**src/rtl/pwr_pkg.sv**
```systemverilog
// Shared constants and state encoding for the power-averaging datapath and the
// multiplier-side sequencer.
package pwr_pkg;

  typedef enum logic {
    ST_IDLE = 1'b0,
    ST_ACC  = 1'b1
  } pwr_state_e;

  localparam int PWR_DW       = 12;
  localparam int PWR_LOG2_N   = 4;
  localparam int PWR_OVER_CNT = 3;
  // Over-counter width covers the full legal OVER_CNT range 1..15.
  localparam int PWR_OVER_W   = 4;

  // Increment that sticks at lim once reached.
  function automatic logic [PWR_OVER_W-1:0] sat_inc(
    input logic [PWR_OVER_W-1:0] value,
    input logic [PWR_OVER_W-1:0] lim
  );
    return (value >= lim) ? lim : value + PWR_OVER_W'(1);
  endfunction

endpackage

```
**src/rtl/pwr_alarm_deb.sv**
```systemverilog
// Debounced sticky over-power alarm: counts consecutive over-threshold windows
// and latches the alarm once OVER_CNT are seen in a row.
module pwr_alarm_deb
  import pwr_pkg::*;
#(
  parameter int OVER_CNT = PWR_OVER_CNT
) (
  input  logic clk,
  input  logic rst_n,
  input  logic win_done,
  input  logic over,
  input  logic alarm_clr,
  input  logic en,
  output logic alarm
);

  localparam logic [PWR_OVER_W-1:0] LIM = PWR_OVER_W'(OVER_CNT);

  logic [PWR_OVER_W-1:0] cnt_reg;
  logic [PWR_OVER_W-1:0] cnt_next;
  logic [PWR_OVER_W-1:0] cnt_inc;
  logic                  alarm_reg;
  logic                  alarm_next;

  always_comb begin
    cnt_inc    = sat_inc(cnt_reg, LIM);
    cnt_next   = cnt_reg;
    alarm_next = alarm_reg;
    if (!en) begin
      cnt_next = '0;
      if (alarm_clr) alarm_next = 1'b0;
    end else if (win_done && over && (cnt_inc == LIM)) begin
      // A setting window takes priority over a coincident clear.
      cnt_next   = LIM;
      alarm_next = 1'b1;
    end else if (alarm_clr) begin
      cnt_next   = '0;
      alarm_next = 1'b0;
    end else if (win_done) begin
      cnt_next = over ? cnt_inc : '0;
    end
  end

  always_ff @(posedge clk or negedge rst_n) begin
    if (!rst_n) begin
      cnt_reg   <= '0;
      alarm_reg <= 1'b0;
    end else begin
      cnt_reg   <= cnt_next;
      alarm_reg <= alarm_next;
    end
  end

  assign alarm = alarm_reg;

endmodule

```
**src/rtl/pwr_avg_alarm.sv**
```systemverilog
// Block-averages multiplier products over 2^LOG2_N samples, tracks the peak
// sample and drives a debounced over-power alarm from the window averages.
module pwr_avg_alarm
  import pwr_pkg::*;
#(
  parameter int DW       = PWR_DW,
  parameter int LOG2_N   = PWR_LOG2_N,
  parameter int OVER_CNT = PWR_OVER_CNT
) (
  input  logic              clk,
  input  logic              rst_n,
  input  logic              en,
  input  logic [DW-1:0]     sample_in,
  input  logic              sample_vld,
  input  logic [DW-1:0]     thr,
  input  logic              peak_clr,
  input  logic              alarm_clr,
  output logic [DW-1:0]     avg_out,
  output logic              avg_vld,
  output logic [DW-1:0]     peak_out,
  output logic              alarm,
  output logic [LOG2_N-1:0] win_cnt
);

  localparam int AW = DW + LOG2_N;
  localparam logic [LOG2_N-1:0] LAST = '1;

  pwr_state_e        state_reg;
  pwr_state_e        state_next;
  logic [AW-1:0]     acc_reg;
  logic [AW-1:0]     acc_sum;
  logic [LOG2_N-1:0] win_cnt_reg;
  logic [DW-1:0]     avg_reg;
  logic [DW-1:0]     avg_new;
  logic [DW-1:0]     peak_reg;
  logic              avg_vld_reg;
  logic              accept;
  logic              win_done;
  logic              over;

  always_ff @(posedge clk or negedge rst_n) begin
    if (!rst_n) state_reg <= ST_IDLE;
    else        state_reg <= state_next;
  end

  always_comb begin
    state_next = state_reg;
    case (state_reg)
      ST_IDLE: if (en)  state_next = ST_ACC;
      ST_ACC:  if (!en) state_next = ST_IDLE;
      default:          state_next = ST_IDLE;
    endcase
  end

  // Accumulator is wide enough for N full-scale samples, so the sum never wraps.
  assign accept   = (state_reg == ST_ACC) && en && sample_vld;
  assign win_done = accept && (win_cnt_reg == LAST);
  assign acc_sum  = acc_reg + AW'(sample_in);
  assign avg_new  = acc_sum[AW-1:LOG2_N];
  assign over     = avg_new > thr;

  always_ff @(posedge clk or negedge rst_n) begin
    if (!rst_n) begin
      acc_reg     <= '0;
      win_cnt_reg <= '0;
      avg_reg     <= '0;
      avg_vld_reg <= 1'b0;
    end else begin
      avg_vld_reg <= win_done;
      if (!en) begin
        acc_reg     <= '0;
        win_cnt_reg <= '0;
      end else if (win_done) begin
        acc_reg     <= '0;
        win_cnt_reg <= '0;
        avg_reg     <= avg_new;
      end else if (accept) begin
        acc_reg     <= acc_sum;
        win_cnt_reg <= win_cnt_reg + LOG2_N'(1);
      end
    end
  end

  always_ff @(posedge clk or negedge rst_n) begin
    if (!rst_n) begin
      peak_reg <= '0;
    end else if (state_reg == ST_ACC) begin
      if (peak_clr)
        peak_reg <= accept ? sample_in : '0;
      else if (accept && (sample_in > peak_reg))
        peak_reg <= sample_in;
    end
  end

  pwr_alarm_deb #(
    .OVER_CNT (OVER_CNT)
  ) u_deb (
    .clk       (clk),
    .rst_n     (rst_n),
    .win_done  (win_done),
    .over      (over),
    .alarm_clr (alarm_clr),
    .en        (en),
    .alarm     (alarm)
  );

  assign avg_out  = avg_reg;
  assign avg_vld  = avg_vld_reg;
  assign peak_out = peak_reg;
  assign win_cnt  = win_cnt_reg;

endmodule
```
**config.mk**
```make
export PLATFORM = ihp-sg13g2
export DESIGN_NAME = pwr_avg_alarm
export DESIGN_NICKNAME = d
export VERILOG_FILES = /design/src/rtl/pwr_pkg.sv /design/src/rtl/pwr_alarm_deb.sv /design/src/rtl/pwr_avg_alarm.sv
export SDC_FILE = /design/constraint.sdc
export NUM_CORES = 1
export LEC_CHECK = 0
export ABC_CLOCK_PERIOD_IN_PS = 3000
export BUFFER_PORTS_ARGS = -buffer_cell sg13g2_buf_4
export CAP_MARGIN = 20
export CORE_AREA = 20 20 130 133
export CTS_CLUSTER_SIZE = 6
export DETAILED_ROUTE_END_ITERATION = 12
export DIE_AREA = 0 0 150 153
export GPL_TIMING_DRIVEN = 1
export PLACE_DENSITY = 0.86
export SLEW_MARGIN = 20
export SYNTH_ARGS = -nofsm -noshare
export SYNTH_HDL_FRONTEND = slang
export SYNTH_SLANG_ARGS = --single-unit
```
**constraint.sdc**
```tcl
create_clock -name clk -period 3 [get_ports clk]
set_input_delay 0.45 -clock clk [delete_from_list [all_inputs] [get_ports clk]]
set_output_delay 0.45 -clock clk [all_outputs]
set_load 0.05 [all_outputs]
```
==> summary.md <==
| Metric | Value |
|---|---|
| Status | `finished, final reports clean` |
| Row cnt | `29` |
| Initial antenna violation count | `0` |
| Final hold vios | `0` |
| Final Power | `~1.6 mW` |
| Post-CTS setup buffer count | `0` |
| Largest area contributor in the netlist | `dfrbpq_1` |
| Global route overflow | `0` |
| Metal3 wire length | `between 6 and 7 mm` |
| Die ar. | `23000 sq um` |
| Clock tree root driver cell | `buf_4` |
| Post_cts resized | `0` |
| Tcrit/Tclk final | `0.836` |
| Flop pwr share | `0.604` |
| DPL Wire Length | `about 11 mm` |
| Overall global routing resource usage | `0.0850` |
| Drt wl/cell | `24.5 um` |
| P_int | `1.19 mW` |
| Placed Area | `7620 sq um` |
| Setup TNS | `0 ns` |
| Die height | `around 150 um` |
| CTS clk-pin slew, worst paths | `0.05 ns` |
| Hold WC Path Type | `flop to flop` |
| Arr. time, crit path | `2.62 ns` |
| Max reg flops | `16` |
| Critical Path RT | `3.11 ns` |
| Util after Layout | `0.649` |
| N_diodes | `0` |
| Top sig layer | `Metal5` |
| Skew final | `0.00436 ns` |
| Core region area | `12000 sq um` |
| Top post-synthesis cells by area | `dfrbpq_1 34%, o21ai_1 7.5%, nand2_1 5.8%, xnor2_1 5.4%, mux2_1 4.4%` |
| DR WL Metal4 | `649 um` |
| Routed length on Metal2 | `7.33 mm` |
| Num CTS Buffers | `9` |
| Worst VDD drop | `approximately 2.8 mV` |
| CP Capture Point | `u_deb.cnt_reg[1]` |
| Pins over their fanout limit | `0` |
| Pre-antenna DRT Iters | `4` |
| Post-Syn Nets | `528` |
| Final WL | `14.0 mm` |
| Register area share after synthesis | `0.343` |
| Cell area after synthesis | `7010 sq um` |
| Crit path time final | `2.51 ns` |
| Vias in the first global route | `between 3000 and 4000` |
| Largest net degree at the start of global routing | `9` |
| RSZ-0062 raised after global routing | `no` |
| Critical path startpoint | `sample_in[4]` |
| Cell count after synthesis | `498` |
| Post-route cell area | `~7800 sq um` |
| Proportion of layout cells with a drive suffix above 1 | `0.137` |
| Crit Path Class | `input port to flop` |
| Hold path startpoint | `avg_out[0]` |
| F_max | `399 MHz` |
| Leak | `309 nW` |
| Ports | `60` |
| Pwr dens | `203 nW/um^2` |
| Synth-to-Final Area Change | `11.2%` |
| Detailed-route via count | `3719` |
| Starting density of the core | `0.584` |
| Switch Pwr | `0.386 mW` |
| Setup crit start kind | `input port` |
| Nets | `roughly 600` |
| Register bit count reported by yosys | `49` |
| Die Span X | `150 um` |
| Dominant synthesized flop cell | `dfrbpq_1` |
| Setup ws final | `roughly 0.5 ns` |
| Logic pwr share | `0.226` |
| Placed cells | `555` |
| Measured slew at the worst slew-check pin | `0.434 ns` |
| Yosys top cell area share | `0.343` |
| Non-Filler Instances | `about 570` |
| # Taps | `0` |
| Global-route wire length before repair | `around 23 mm` |
| Antenna-violating nets left | `0` |
| Worst skew pair latency | `0.23 ns` |
| Worst setup EP type | `flop` |
| I/O Buffers | `59` |
| Clock group share of total power | `0.170` |
| Worst slack, placed | `0.264 ns` |
| Crit path max fanout | `8` |
| Pins Over Slew Limit | `0` |
| FF-to-FF setup slack | `0.64 ns` |
| Max Cap Viol | `0` |
| Post-DR vias/cell | `around 6.5` |
| Post-synth cell types | `37` |
| Avg Cell Area, Syn | `14.1 sq um` |
| Switching share of power | `0.245` |
| Fin Hold WS | `0.288 ns` |
| Syn. warnings | `1` |
| Max H-tree Level | `3` |
| FF-to-FF End | `u_deb.cnt_reg[1]` |
| CTS tree | `done` |
| FF-to-FF Start | `acc_reg[6]` |
| Final setup viols | `0` |
| GPL Wtd Cong | `approximately 0.52` |
| Register-to-Register Path Depth | `12` |
| Initial DRC count | `321` |
| Clk buf depth | `2` |
| DRC viols | `0` |
| Hold buffer count at CTS | `0` |
| CTS sink count | `49` |
| Slew headroom | `0.827` |
-- placed cells by master (no fill, tap or decap), types with 4 or more instances in the layout --
master	n
buf_1	37
nand3_1	23
nand2_1	56
nor2_1	26
nor2b_1	5
buf_4	68
nand4_1	18
and2_1	22
nand3b_1	7
xnor2_1	26
a21oi_1	23
nor3_1	12
or4_1	4
nor4_1	7
dfrbpq_1	49
inv_1	30
a221oi_1	11
a21o_1	7
a22oi_1	13
xor2_1	5
or2_1	7
mux2_1	17
o21ai_1	58
nand2b_1	23
and3_1	4
-- worst min-delay path by stage --
stage | depth (start not counted) | slack [ns] | endpoint
detailed placement | 2 | 0.28 | avg_out[0]
finish | 2 | 0.29 | avg_out[0]
global placement | 2 | 0.27 | avg_out[5]
global route | 1 | 0.29 | state_reg
floorplan | 2 | 0.27 | u_deb.cnt_reg[1]
CTS | 2 | 0.29 | avg_out[7]
-- routing by layer --
layer   vias to the layer above  global-route usage
Metal3                      117               0.128
Metal4                        2            0.000986
Metal5                        -                   0
Metal1                     1916                   -
Metal2                     1684               0.221
-- area by class of cell --
cell class,instances,area (sq um)
inverter,23,125
fill,619,4210
multi-input combinational,387,3970
clock inverter,7,38.1
sequential,49,2400
timing repair buffer,96,1120
clock buffer,9,131
-- power groups by stage --
stage | registers, mW | clock network (mW) | logic, mW
after floorplan | 0.995 | 0 | 0.222
after global placement | 0.962 | 0 | 0.340
after detailed placement | 0.964 | 0 | 0.353
after CTS | 0.952 | 0.277 | 0.354
after global routing | 0.955 | 0.301 | 0.388
final | 0.952 | 0.268 | 0.357
-- cell families after synthesis --
family,count (synthesis),share of synthesized area
simple gates,223,0.289
xor+xnor,31,0.0642
flops,49,0.343
compound gates,115,0.167
buf+inv,62,0.0909
mux,18,0.0469
-- cells in the mapped netlist (4+ instances only) --
cell type / instances
inv_1: 23
buf_4: 11
nand2b_1: 23
o21ai_1: 58
and3_1: 4
nand2_1: 56
a221oi_1: 11
or2_1: 7
a22oi_1: 13
and2_1: 22
xor2_1: 5
xnor2_1: 26
buf_2: 7
or4_1: 4
a21o_1: 7
a21oi_1: 23
buf_8: 6
nor2_1: 26
nor2b_1: 5
nor3_1: 12
buf_1: 14
mux2_1: 17
nand4_1: 18
nor4_1: 7
dfrbpq_1: 49
nand3b_1: 7
nand3_1: 23
-- worst max-delay path, stage by stage --
cell and delay, ns:
buf_4 0.07, buf_1 0.15, buf_1 0.16, nor3_1 0.08
nor4_1 0.15, a221oi_1 0.08, a21oi_2 0.16, nand4_1 0.13
nand4_1 0.07, buf_1 0.17, nand3_1 0.25, a221oi_1 0.19
o21ai_1 0.15, a221oi_1 0.15, a21oi_2 0.11, o21ai_1 0.10
Power figures use the tool's default switching activity.
